File: src/rtl/note_scheduler.sv
// note_scheduler
//   Plays a song chart stored in a synchronous ROM into the strum lanes.
//   Each chart entry is {mask, gap}: the mask is emitted on drop_block for one
//   frame interval, and gap frame ticks later the next entry is emitted.
//   An all-zero entry ends the song.
//
// Ports
//   clk, rst        clock and synchronous active-high reset
//   frame_tick      one-cycle pulse per display frame (>= 4 clk apart)
//   start           one-cycle pulse, starts playback at chart address 0
//   pause           level; paused ticks do not advance the chart
//   rom_addr        chart ROM address
//   rom_data        chart ROM word, valid one cycle after rom_addr
//   drop_block      per-lane drop request, held for one frame interval
//   playing, done   playback status
//   note_count      lane-notes emitted since start, saturating
module note_scheduler #(
  parameter int LANES  = 4,
  parameter int ADDR_W = 8,
  parameter int WAIT_W = 12
) (
  input  logic                    clk,
  input  logic                    rst,
  input  logic                    frame_tick,
  input  logic                    start,
  input  logic                    pause,
  output logic [ADDR_W-1:0]       rom_addr,
  input  logic [LANES+WAIT_W-1:0] rom_data,
  output logic [LANES-1:0]        drop_block,
  output logic                    playing,
  output logic                    done,
  output logic [15:0]             note_count
);

  typedef enum logic [2:0] {
    S_IDLE,
    S_FETCH,
    S_DECODE,
    S_ARMED,
    S_DONE
  } state_t;

  state_t              state_reg, state_next;
  logic [ADDR_W-1:0]   addr_reg, addr_next;
  logic [WAIT_W-1:0]   gap_cnt_reg, gap_cnt_next;
  logic [LANES-1:0]    pend_mask_reg, pend_mask_next;
  logic [WAIT_W-1:0]   pend_gap_reg, pend_gap_next;
  logic [LANES-1:0]    drop_reg, drop_next;
  logic [15:0]         count_reg, count_next;
  logic                playing_reg, playing_next;
  logic                done_reg, done_next;

  logic [LANES-1:0]    rom_mask;
  logic [WAIT_W-1:0]   rom_gap;
  logic [15:0]         pend_pop;
  logic [16:0]         count_sum;
  logic [15:0]         count_sat;
  logic                tick_live;

  assign rom_mask  = rom_data[LANES+WAIT_W-1:WAIT_W];
  assign rom_gap   = rom_data[WAIT_W-1:0];
  assign tick_live = frame_tick && !pause;

  // Number of lanes in the pending mask, added to note_count on emission.
  always_comb begin
    pend_pop = '0;
    for (int i = 0; i < LANES; i++) begin
      pend_pop = pend_pop + 16'(pend_mask_reg[i]);
    end
  end

  assign count_sum = {1'b0, count_reg} + {1'b0, pend_pop};
  assign count_sat = count_sum[16] ? 16'hFFFF : count_sum[15:0];

  always_comb begin
    state_next     = state_reg;
    addr_next      = addr_reg;
    gap_cnt_next   = gap_cnt_reg;
    pend_mask_next = pend_mask_reg;
    pend_gap_next  = pend_gap_reg;
    drop_next      = drop_reg;
    count_next     = count_reg;

    // Any tick that does not emit clears the drop, so a drop lasts exactly
    // one frame interval regardless of state or pause.
    if (frame_tick) begin
      drop_next = '0;
    end

    case (state_reg)
      S_IDLE, S_DONE: begin
        if (start) begin
          addr_next    = '0;
          gap_cnt_next = WAIT_W'(1);
          count_next   = '0;
          state_next   = S_FETCH;
        end
      end
      S_FETCH: begin
        state_next = S_DECODE;
      end
      S_DECODE: begin
        if (rom_data == '0) begin
          state_next = S_DONE;
        end else begin
          pend_mask_next = rom_mask;
          pend_gap_next  = rom_gap;
          state_next     = S_ARMED;
        end
      end
      S_ARMED: begin
        if (tick_live) begin
          if (gap_cnt_reg <= WAIT_W'(1)) begin
            drop_next    = pend_mask_reg;
            count_next   = count_sat;
            gap_cnt_next = (pend_gap_reg == '0) ? WAIT_W'(1) : pend_gap_reg;
            // The last ROM address ends the song rather than wrapping to 0.
            if (addr_reg == '1) begin
              state_next = S_DONE;
            end else begin
              addr_next  = addr_reg + ADDR_W'(1);
              state_next = S_FETCH;
            end
          end else begin
            gap_cnt_next = gap_cnt_reg - WAIT_W'(1);
          end
        end
      end
      default: begin
        state_next = S_IDLE;
      end
    endcase

    playing_next = (state_next == S_FETCH) || (state_next == S_DECODE) ||
                   (state_next == S_ARMED);
    done_next    = (state_next == S_DONE);
  end

  always_ff @(posedge clk) begin
    if (rst) begin
      state_reg     <= S_IDLE;
      addr_reg      <= '0;
      gap_cnt_reg   <= WAIT_W'(1);
      pend_mask_reg <= '0;
      pend_gap_reg  <= '0;
      drop_reg      <= '0;
      count_reg     <= '0;
      playing_reg   <= 1'b0;
      done_reg      <= 1'b0;
    end else begin
      state_reg     <= state_next;
      addr_reg      <= addr_next;
      gap_cnt_reg   <= gap_cnt_next;
      pend_mask_reg <= pend_mask_next;
      pend_gap_reg  <= pend_gap_next;
      drop_reg      <= drop_next;
      count_reg     <= count_next;
      playing_reg   <= playing_next;
      done_reg      <= done_next;
    end
  end

  assign rom_addr   = addr_reg;
  assign drop_block = drop_reg;
  assign playing    = playing_reg;
  assign done       = done_reg;
  assign note_count = count_reg;

endmodule

File: config.mk
export PLATFORM = ihp-sg13g2
export DESIGN_NAME = note_scheduler
export DESIGN_NICKNAME = d
export VERILOG_FILES = /design/src/rtl/note_scheduler.sv
export SDC_FILE = /design/constraint.sdc
export NUM_CORES = 1
export LEC_CHECK = 0
export BUFFER_PORTS_ARGS = -buffer_cell sg13g2_buf_4
export CAP_MARGIN = 20
export CORE_ASPECT_RATIO = 1.1
export CORE_MARGIN = 35
export CORE_UTILIZATION = 45
export CTS_CLUSTER_DIAMETER = 80
export DETAILED_ROUTE_END_ITERATION = 8
export GPL_TIMING_DRIVEN = 0
export PLACE_DENSITY = 0.7
export SYNTH_ARGS = -nofsm -noshare
export SYNTH_HDL_FRONTEND = slang
export SYNTH_SLANG_ARGS = --single-unit
File: constraint.sdc
create_clock -name clk -period 1.8 [get_ports clk]
set_input_delay 0.09 -clock clk [delete_from_list [all_inputs] [get_ports clk]]
set_output_delay 0.09 -clock clk [all_outputs]
set_load 0.005 [all_outputs]
== Word-level counts from Yosys, hierarchy flattened ==
Cells that the tools add are included.

* Equality and inequality tests: 13
* Reduce and logical (&&, ||, !) cells: 13
* Mux-type cells: 25
* Bitwise logic cells: 1
* Add/subtract/negate cells: 6
* Shift-type cells: 0
* $mul: 0
* Div/mod/pow operators: 0
* $lt $le $gt $ge: 1

{| class="wikitable"
|+ Operators with widths
! operator !! number
|-
| 16-bit two-way mux || 4
|-
| 12-bit two-way mux || 4
|-
| 8-bit two-way mux || 4
|-
| 16-bit case mux with 2 select lines || 1
|-
| 12-bit case mux with 2 select lines || 1
|-
| 16-bit by 4-bit adder with 17-bit output || 1
|-
| 16-bit zero test || 1
|-
| 4-bit two-way mux || 4
|-
| 8-bit case mux with 2 select lines || 1
|-
| 3-bit two-way mux || 5
|-
| 3-bit by 2-bit == test with 1-bit output, second input constant || 4
|-
| 12-bit by 1-bit less-or-equal comparator with 1-bit output, second input constant || 1
|-
| 12-bit zero test || 1
|-
| 3-bit case mux with 4 select lines || 1
|-
| 12-bit by 1-bit subtractor with 12-bit output, second input constant || 1
|-
| 8-bit by 1-bit adder with 8-bit output, second input constant || 1
|-
| 8-bit == test, second input constant || 1
|-
| 2-bit != test, second input constant || 4
|-
| 3-bit by 1-bit == test with 1-bit output, second input constant || 2
|-
| 3-bit == test, second input constant || 2
|-
| 5-bit AND reduction || 1
|-
| 3-bit by 1-bit adder with 4-bit output || 1
|-
| 4-bit AND reduction || 1
|-
| 2-bit by 1-bit adder with 3-bit output || 1
|-
| 10 further kinds || 11
|}

* Register bits after elaboration: 61
* Bits in read-only memories: 0
* Memories: 0
* Bits in latches: 0
* Output and inout bits: 30
* Logic and storage cells: 68
* Bits of input ports: 21
* Memory bits (writable): 0

== Depth between registers and ports, before layout ==
Gate-level depths: netlist of the first run.

* Depth in word-level cells: 8
* Depth in mapped cells: 8
* Gate-level depth less buffers: 6

== Least setup slack after synthesis of the first run ==
OpenSTA, ideal clock, no wires.

* Kind: reg-to-reg
* Start: reg gap_cnt_reg[6]
* End: reg count_reg[6], in the netlist note_count[6]
* Path slack: 546 ps
* Data arrival time: 1126 ps
* Required time: 1672 ps
* Setup time: 128 ps
* Stages on the path, launching flop included: 8
* Path buffers: 1
* Period minus slack after synthesis: 1254 ps
* Cells stage by stage: dfrbpq_1 > or4_1 > or3_1 > buf_4 > a22oi_1 > nor2_2 > o21ai_1 > nand3_1

* Cells in the longest elaborated chain, start to end: 3

{| class="wikitable"
|+ Ends and longest elaborated chain
! element !! RTL line !! RTL
|-
| start, declared || 45 || <nowiki>logic [WAIT_W-1:0] gap_cnt_reg, gap_cnt_next;</nowiki>
|-
| start signal, assigned || 153 || <nowiki>gap_cnt_reg <= gap_cnt_next;</nowiki>
|-
| 12-bit by 1-bit less-or-equal comparator with 1-bit output || 113 || <nowiki>if (gap_cnt_reg <= WAIT_W'(1)) begin</nowiki>
|-
| 2-bit != test (no line) || -- ||
|-
| 4-bit AND reduction (no line) || -- ||
|-
| end signal, assigned || 157 || <nowiki>count_reg <= count_next;</nowiki>
|-
| end, declared || 49 || <nowiki>logic [15:0] count_reg, count_next;</nowiki>
|}

No other way between the ends.
A chain may end at the register's enable or synchronous reset.

== Worst setup path after layout of the first run ==
* Start: reg pend_mask_reg[2]
* End: reg count_reg[11], in the netlist note_count[11]

* Cells in the longest elaborated chain, start to end: 7

{| class="wikitable"
|+ Ends and longest elaborated chain
! element !! RTL line !! RTL
|-
| start, declared || 46 || <nowiki>logic [LANES-1:0] pend_mask_reg, pend_mask_next;</nowiki>
|-
| start signal, assigned || 154 || <nowiki>pend_mask_reg <= pend_mask_next;</nowiki>
|-
| 2-bit by 1-bit adder with 3-bit output || 68 || <nowiki>pend_pop = pend_pop + 16'(pend_mask_reg[i]);</nowiki>
|-
| 3-bit by 1-bit adder with 4-bit output || 68 ||
|-
| 16-bit by 4-bit adder with 17-bit output || 72 || <nowiki>assign count_sum = {1'b0, count_reg} + {1'b0, pend_pop};</nowiki>
|-
| 16-bit two-way mux || 73 || <nowiki>assign count_sat = count_sum[16] ? 16'hFFFF : count_sum[15:0];</nowiki>
|-
| 16-bit two-way mux || 113 ||
|-
| 16-bit two-way mux || 112 || <nowiki>if (tick_live) begin</nowiki>
|-
| 16-bit case mux with 2 select lines || 90 || <nowiki>case (state_reg)</nowiki>
|}

No other way between the ends. The select of a mux whose other input is x is not followed.

==> impl_metrics.csv, run 1 <==
group,metric,value,unit
worst_hold_path,hold_path.class,"in2reg",
timing,fmax,592,MHz
final_layout,antenna_cells,0,
timing,slew_violations,0,
placement,dp.cells,545,
yosys,synth_area_leaders,"dfrbpq_1 (47%), o21ai_1 (7.0%), nand2_1 (6.8%), a21oi_1 (4.3%), nor2_1 (4.3%)",
clock_tree,root_buffer,"buf_4",
yosys,synthCells,416,
floorplanning,die_w,183,microns
clock_tree,cts_sinks,60,
critical_path,crit_chain,"buf_8 > buf_1 > a21o_1 > a221oi_1 > nor3_2 > buf_4 > buf_1 > nand3_1 > or3_1 > nand4_1",
yosys,syn_area_per_cell,15.2,sq um
flow_run,drv_cap,0,
drt,wire_per_inst,24.5,microns
final_layout,largest_reg_flops,16,
yosys,yosysSeqAreaShare,46.6,%
yosys,synth_area,6310,sq um
yosys,ys_types,34,
clock_tree,cts_made_buffers,17,
drt,finalWirelength,14400,microns
drt,firstDrtPassIters,4,
yosys,synth_area_leader_cell,"dfrbpq_1",
pwr,leakagePower,382,nW
critical_path,crit_buf_inv,4,
pwr,peakVddDrop,6610,uV
pwr,powerDensity,382,nW/um^2
timing,setup_viol,0,
floorplanning,fp.coreArea,13600,sq um
timing,worst_slack,0.112,ns
global_routing,grt_overflow,0,
clock_tree,clk_pin_slew,0.03,ns
yosys,ys_warn_count,1,
critical_path,critPathCaptureType,"register",
critical_path,crit_path_max_fanout,8,
global_routing,grt_start_max_net_pins,17,
drt,wl_metal2,7370,microns
critical_path,worst_setup_path_start_kind,"register",
drt,route.detailed.drc,0,
placement,place_ws,0.115,ns
worst_hold_path,min_from,"frame_tick",
drt,vias,3477,
critical_path,critical_path.startpoint,"pend_mask_reg[2]",
critical_path,crit_slowest_cell,"dfrbpq_1",
global_routing,grt_usage,5.57,%
timing,tightest_slew,0.375,ns
timing,layout_worst_path_cycle_share,93.8,%
yosys,yosysTopAreaCellShare,46.6,%
drt,antenna_left,0,
critical_path,crit_path_frequent_cell,"buf_1",
critical_path,required,2.01,ns
clock_tree,cts_tree,"done",
floorplanning,start_util,46.3,%
floorplanning,rows,32,
floorplanning,die_height,194,microns
final_layout,fin_nets,608,
timing,fin_setup_tns,0,ns
floorplanning,die_area,35500,sq um
global_routing,antenna_found_initial,0,
final_layout,mostFrequentLayoutCells,"dfrbpq_1 (60), tiehi (60), nand2_1 (59), buf_4 (54), o21ai_1 (49)",
placement,hpwl,11300,microns
drt,dr_wl_metal3,6540,microns
placement,placement.io_buffers,50,
floorplanning,io_pins,51,
critical_path,r2r-start,"pend_mask_reg[2]",
drt,drt-vias-per-instance,5.90,
timing,hold_viol_final,0,
yosys,synth-seq-cells,60,
critical_path,path_delay_family,"buffers and inverters",
status,violations,"fanout limit",
clock_tree,cts_max_level,4,
final_layout,fill_cells,714,
clock_tree,clk_path_buf_depth,2,
status,outcome,"complete, but fails checks",
floorplanning,taps,0,
final_layout,fin_cells,589,
clock_tree,clk_latency,0.34,ns
timing,fin_crit,1.69,ns
drt,wl_metal4,529,microns
critical_path,critPathMaxStageDelay,0.19,ns
drt,dr.first_iter.drc_count,189,
critical_path,critPathKind,"reg2reg",
final_layout,syn2layout_area_growth,32.2,%
placement,gp_congestion,0.515,
final_layout,drive_above_1_share,14.1,%
global_routing,grt_pass1_wl,22400,microns
global_routing,grt_pass1_vias,3414,
timing,fin_worst_skew,0.00668,ns
timing,relSlewSlack,85.1,%
timing,drv_fanout,1,
critical_path,crit_arrival,1.90,ns
==> worst min-delay path, cell delays in order <==
cell and delay [ns]:
buf_4 0.08, inv_1 0.06, a22oi_1 0.09, nor2_1 0.04
==> synthesized netlist by cell type <==
cell type and n:
a21o_1 3, a21oi_1 30, a21oi_2 1, a221oi_1 2
a22oi_1 20, and2_1 14, and3_1 2, and4_1 1
buf_1 11, buf_2 2, buf_4 3, buf_8 1
dfrbpq_1 60, inv_1 15, mux2_1 12, nand2_1 59
nand2_2 1, nand2b_1 6, nand3_1 13, nand3b_1 8
nand4_1 14, nor2_1 37, nor2_2 2, nor2b_1 12
nor3_1 7, nor3_2 3, nor4_1 9, nor4_2 2
o21ai_1 49, or2_1 4, or3_1 5, or4_1 4
tiehi 1, xnor2_1 3
==> timing repair <==
item / CTS / global route
hold endpoints to repair: 17 / 0
resized for setup: 0 / 1
setup buffers: 0 / 6
setup endpoints to repair: 0 / 5
hold buffers: 17 / 0
==> worst paths after layout <==
path,to,slack (ns),cells after the start
worst max-delay path,note_count[11],0.11,10
worst min-delay path,drop_block[2],0.05,4
worst max register to register,note_count[11],0.11,10
worst min register to register,pend_gap_reg[0],0.30,2
==> per-stage QoR <==
| step | power (mW) | utilization (%) | hold slack [ns] | cell area (sq um) |
|---|---|---|---|---|
| after global placement | 2.09 | 54.7 | 0.267 | 7470 |
| after global routing | 3.30 | 61.2 | 0.00998 | 8350 |
| final | 3.19 | 61.2 | 0.0473 | 8350 |
| after CTS | 3.20 | 60.9 | 0.0291 | 8300 |
| after detailed placement | 2.10 | 55.8 | 0.268 | 7610 |
| after floorplan | 2.02 | - | 0.196 | 6740 |
==> per-layer routing <==
metal / track usage (%) / part of all wire [%] / up-vias
Metal2: 13.9 / 51 / 1553
Metal1: - / - / 1810
Metal3: 8.91 / 45 / 114
Metal4: 0 / 3.7 / 0
Metal5: 0 / 0 / -
==> logic make-up (layout without fill, tap and decap cells) <==
family / count (synthesis) / in the layout / synth area share [%]
AO/OA/AOI/OAI: 105 / 105 / 16.1
XOR/XNOR: 3 / 3 / 0.690
buffers and inverters: 32 / 146 / 3.91
flip-flops: 60 / 60 / 46.6
multiplexers: 12 / 12 / 3.45
other: 1 / 60 / 0.115
AND/OR/NAND/NOR: 203 / 203 / 29.2
==> where the power goes <==
group          total (mW)  switching [mW]  internal (mW)
sequential           1.86          0.0206           1.84
clock                1.07           0.397          0.676
combinational       0.256           0.141          0.115
total                3.19           0.559           2.63
==> layout make-up <==
class | count | area [sq um] | share of cell area (%)
Multi-Input combinational cell | 323 | 3120 | 37.4
Sequential cell | 60 | 2940 | 35.2
Timing Repair Buffer | 93 | 1190 | 14.3
Tie cell | 60 | 435 | 5.22
Clock buffer | 17 | 392 | 4.69
Buffer | 17 | 165 | 1.98
Inverter | 15 | 81.6 | 0.978
Clock inverter | 4 | 21.8 | 0.261
Power figures use the tool's default switching activity.
==> inputs of run 2 (changes only) <==
- CTS_BUF_LIST: unset -> sg13g2_buf_8 sg13g2_buf_16
==> run 2 against run 1 <==
Compared with the run above: the run still ends with fanout limit unresolved; setup slack gained 0.026 ns; maximum frequency up 1.6%; final cell count is 0.17% higher; non-clock buffer count is 1 higher; largest cell class unchanged.
==> impl_metrics.csv, run 2 (synthesized netlist as in run 1, its figures left out) <==
group,metric,value,unit
floorplanning,io_pins,51,
flow_run,drv_cap,0,
global_routing,grt_start_max_net_pins,17,
final_layout,seqCellArea,2940,sq um
drt,vias,3444,
status,violations,"fanout limit",
timing,relSlewSlack,86.4,%
floorplanning,rows,32,
timing,fin_crit,1.66,ns
clock_tree,root_buffer,"buf_8",
final_layout,mostFrequentLayoutCells,"dfrbpq_1 (60), tiehi (60), nand2_1 (59), buf_4 (53), o21ai_1 (49)",
drt,firstDrtPassIters,4,
clock_tree,clk_path_buf_depth,2,
timing,worst_slack,0.138,ns
drt,finalWirelength,14400,microns
pwr,power,3.95,mW
placement,place_ws,0.115,ns
critical_path,required,1.95,ns
timing,rsz0062_at_grt,"no",
critical_path,crit_slowest_cell,"dfrbpq_1",
clock_tree,cts_tree,"done",
clock_tree,clk_latency,0.29,ns
floorplanning,die_height,194,microns
pwr,leakagePower,375,nW
placement,placement.io_buffers,50,
floorplanning,taps,0,
final_layout,fin_cells,590,
worst_hold_path,hold_path.class,"in2reg",
timing,fin_worst_skew,0.00762,ns
pwr,powerDensity,454,nW/um^2
clock_tree,clk_pin_slew,0.03,ns
global_routing,grt_pass1_vias,3411,
global_routing,grt_overflow,0,
drt,drt-vias-per-instance,5.84,
placement,gp_congestion,0.515,
final_layout,multi_input_area,3120,sq um
global_routing,antenna_found_initial,0,
final_layout,fill_cells,674,
timing,setup_viol,0,
timing,layout_worst_path_cycle_share,92.3,%
status,outcome,"complete, but fails checks",
final_layout,syn2layout_area_growth,37.9,%
final_layout,antenna_cells,0,
floorplanning,die_area,35500,sq um
global_routing,grt_usage,5.63,%
floorplanning,fp.coreArea,13600,sq um
timing,fin_setup_tns,0,ns
timing,fmax,602,MHz
drt,dr.first_iter.drc_count,145,
critical_path,critPathCaptureType,"register",
drt,wire_per_inst,24.5,microns
floorplanning,start_util,46.3,%
timing,tightest_slew,0.342,ns
placement,hpwl,11300,microns
floorplanning,die_w,183,microns
critical_path,crit_buf_inv,4,
critical_path,critPathKind,"reg2reg",
drt,route.detailed.drc,0,
critical_path,critPathMaxStageDelay,0.19,ns
critical_path,crit_arrival,1.81,ns
timing,hold_viol_final,0,
drt,antenna_left,0,
timing,slew_violations,0,
global_routing,grt_pass1_wl,22400,microns
final_layout,fin_nets,609,
clock_tree,cts_made_buffers,17,
final_layout,post-route-util,63.8,%
timing,drv_fanout,1,
final_layout,drive_above_1_share,14.1,%
clock_tree,cts_max_level,4,
critical_path,worst_setup_path_start_kind,"register",
pwr,peakVddDrop,9520,uV
critical_path,crit_chain,"buf_8 > buf_1 > or2_1 > a221oi_1 > nor3_2 > buf_4 > buf_1 > nand3_1 > nand3_1 > nand4_1",
critical_path,crit_path_max_fanout,8,
placement,dp.cells,545,
final_layout,largest_reg_flops,16,
clock_tree,cts_sinks,60,
critical_path,path_delay_family,"simple AND/OR/NAND/NOR gates",
[run 2: cell count changes in the layout (fill, tap and decap cells not counted)]
cell           delta
buf_4             -1
buf_16           +16
dlygate4sd3_1     -1
buf_8            -15
buf_1             +2
[run 2: metal layers]
layer	up-vias	share of wire [%]	wire length, microns	track usage [%]
Metal1	1814	-	-	-
Metal2	1507	51	7320	14.1
Metal4	8	4.0	582	0
Metal5	-	0.43	62	0
Metal3	115	45	6470	8.99
[run 2: worst paths after layout]
kind,startpoint,end,slack (ns),cells after the start
worst max-delay path,pend_mask_reg[2],note_count[11],0.14,10
worst min-delay path,rst,note_count[4],0.06,3
worst max register to register,pend_mask_reg[2],note_count[11],0.14,10
worst min register to register,pend_gap_reg[0],pend_gap_reg[0],0.30,2
[run 2: layout make-up]
class	count	area share (%)
inverter	15	0.938
multi-input combinational	323	35.8
clock buffer	17	8.61
buffer	17	1.90
sequential	60	33.8
timing repair buffer	94	13.7
tie	60	5.00
clock inverter	4	0.250
[run 2: repair_timing]
action | 4_1_cts | 5_1_grt
setup buffers | 0 | 8
hold buffers | 16 | 0
setup endpoints to repair | 0 | 5
resized for setup | 0 | 1
endpoints found under the hold margin | 16 | 0
[run 2: through the flow]
stage                     hold slack (ns)  cell area [sq um]
after floorplan                     0.196               6740
final                              0.0551               8710
after global routing               0.0512               8710
after detailed placement            0.268               7610
after CTS                          0.0375               8650
after global placement              0.267               7470
[run 2: power breakdown]
group          switching, mW  internal [mW]  total, mW
clock                  0.499           1.33       1.83
combinational          0.141          0.114      0.255
sequential            0.0203           1.84       1.86
total                  0.660           3.29       3.95
[run 2: worst reg2reg max path, stage delays in order, from the launching register on]
cell and delay (ns):
dfrbpq_1 0.19, buf_8 0.08, buf_1 0.17, or2_1 0.14, a221oi_1 0.16, nor3_2 0.17, buf_4 0.14, buf_1 0.15
nand3_1 0.14, nand3_1 0.08, nand4_1 0.12
==> inputs of run 3 (changes only) <==
- CORE_MARGIN: 35 -> 30
==> run 3 against run 2 <==
Compared with the run above: the flow still finishes with violations (fanout limit); flip-flop and latch count is the same; clock-buffer cell count is the same; register-to-register slack is essentially flat; first-iteration DRC count grew 75%; wire length grew 3.4%; setup slack lost 0.0075 ns; critical path depth shrank 1; power is essentially flat; maximum frequency shrank 0.45%; sequential share of layout area shrank 0.070 points; clock power is essentially flat.
==> impl_metrics.csv, run 3 (synthesized netlist as in run 1, its figures left out) <==
group,metric,value,unit
status,outcome,"complete, but fails checks",
status,violations,"fanout limit",
final_layout,antenna_cells,0,
pwr,leakagePower,367,nW
floorplanning,rows,32,
floorplanning,fp.coreArea,13600,sq um
final_layout,syn2layout_area_growth,38.2,%
global_routing,antenna_found_initial,0,
critical_path,crit_arrival,1.83,ns
critical_path,critPathCaptureType,"register",
floorplanning,io_pins,51,
final_layout,fin_nets,611,
pwr,power.share.switching,16.7,%
pwr,clkPwrFrac,46.3,%
critical_path,crit_chain,"or4_1 > or3_1 > buf_4 > buf_4 > buf_1 > nor2_2 > buf_2 > nand4_1 > a21oi_1",
critical_path,critPathMaxStageDelay,0.26,ns
critical_path,crit_path_frequent_cell,"buf_4",
final_layout,mostFrequentLayoutCells,"dfrbpq_1 (60), tiehi (60), nand2_1 (59), buf_4 (53), o21ai_1 (49)",
critical_path,crit_buf_inv,4,
clock_tree,clk_pin_slew,0.03,ns
pwr,seqPwrFrac,47.2,%
critical_path,crit_slowest_cell,"or4_1",
clock_tree,clk_path_buf_depth,2,
final_layout,drive_above_1_share,14.4,%
pwr,comb_power_share,6.6,%
final_layout,largest_reg_flops,16,
global_routing,grt_pass1_wl,23700,microns
global_routing,grt_pass1_vias,3567,
critical_path,critPathKind,"reg2reg",
timing,drv_fanout,1,
clock_tree,root_buffer,"buf_8",
critical_path,path_delay_family,"simple AND/OR/NAND/NOR gates",
critical_path,worst_setup_path_start_kind,"register",
clock_tree,cts_sinks,60,
drt,firstDrtPassIters,4,
drt,finalWirelength,14900,microns
flow_run,drv_cap,0,
global_routing,grt_overflow,0,
final_layout,fin_area,8720,sq um
clock_tree,clk_latency,0.29,ns
drt,antenna_left,0,
timing,layout_worst_path_cycle_share,92.7,%
pwr,powerDensity,453,nW/um^2
floorplanning,die_area,31900,sq um
pwr,power_switching,0.660,mW
global_routing,grt_usage,6.39,%
timing,fin_worst_skew,0.00920,ns
critical_path,required,1.96,ns
drt,wire_per_inst,25.2,microns
pwr,peakVddDrop,24400,uV
timing,hold_viol_final,0,
floorplanning,die_height,184,microns
drt,vias,3557,
pwr,intPower,3.29,mW
critical_path,crit_path_max_fanout,8,
timing,fin_crit,1.67,ns
placement,placed_area,7610,sq um
timing,fmax,599,MHz
floorplanning,die_w,173,microns
floorplanning,taps,0,
timing,setup_viol,0,
worst_hold_path,hold_path.class,"in2reg",
floorplanning,start_util,46.5,%
timing,tightest_slew,0.331,ns
placement,hpwl,11200,microns
clock_tree,cts_max_level,4,
drt,route.detailed.drc,0,
global_routing,grt_start_max_net_pins,17,
timing,relSlewSlack,86.8,%
placement,placement.io_buffers,50,
timing,slew_violations,0,
pwr,power,3.95,mW
clock_tree,cts_tree,"done",
drt,dr.first_iter.drc_count,254,
placement,gp_congestion,0.520,
timing,fin_setup_tns,0,ns
clock_tree,cts_made_buffers,17,
drt,drt-vias-per-instance,6.01,
==> run 3: cell count changes in the layout (fill, tap and decap cells not counted), sizes merged <==
| cell | delta |
|---|---|
| buf | +2 |
==> run 3: worst reg2reg max path: cells and delay by family, from the launching register on <==
kind            cells  stage delay [ns]
flops               1             0.22
buf+inv             4             0.52
compound gates      1             0.10
simple gates        4             0.70
==> run 3: through the flow <==
stage	util (%)	std cells	setup WS [ns]	hold slack, ns
global route	64.2	592	-0.00258	0.0674
finish	64.2	592	0.131	0.0591
detailed placement	56.0	545	0.0843	0.267
global placement	55.0	525	0.234	0.268
CTS	63.6	582	0.0428	0.0502
floorplan	-	475	0.546	0.196
==> run 3: power by group through the flow <==
stage	logic [mW]	registers (mW)	clock network, mW
after detailed placement	0.222	1.88	0
after global placement	0.210	1.88	0
after global routing	0.287	1.87	1.91
after CTS	0.247	1.87	1.86
final	0.259	1.86	1.83
after floorplan	0.145	1.87	0
==> run 3: worst paths after layout <==
kind                   startpoint  slack, ns               to  cells after the start
setup reg to reg   gap_cnt_reg[6]       0.13     state_reg[2]                      9
hold reg to reg   pend_gap_reg[0]       0.30  pend_gap_reg[0]                      2
setup / recovery   gap_cnt_reg[6]       0.13     state_reg[2]                      9
hold / removal                rst       0.06    note_count[1]                      4
==> run 3: per-layer routing <==
metal | global-route usage (%) | vias up | wire (microns)
Metal5 | 0 | - | 0
Metal4 | 0.0562 | 0 | 682
Metal3 | 9.62 | 121 | 6390
Metal2 | 16.8 | 1618 | 7840
Metal1 | - | 1818 | -
==> run 3: layout make-up <==
cell class / instances / area, sq um
buffer: 17 / 165
clock buffer: 17 / 749
clock inverter: 4 / 21.8
fill: 684 / 4860
inverter: 15 / 81.6
multi-input combinational: 323 / 3120
sequential: 60 / 2940
tie: 60 / 435
timing repair buffer: 96 / 1210
==> run 3: repair_timing <==
| item | 4_1_cts | 5_1_grt |
|---|---|---|
| setup buffers | 0 | 10 |
| setup endpoints to repair | 0 | 9 |
| endpoints found under the hold margin | 16 | 0 |
| hold buffers | 16 | 0 |
| resized for setup | 0 | 2 |
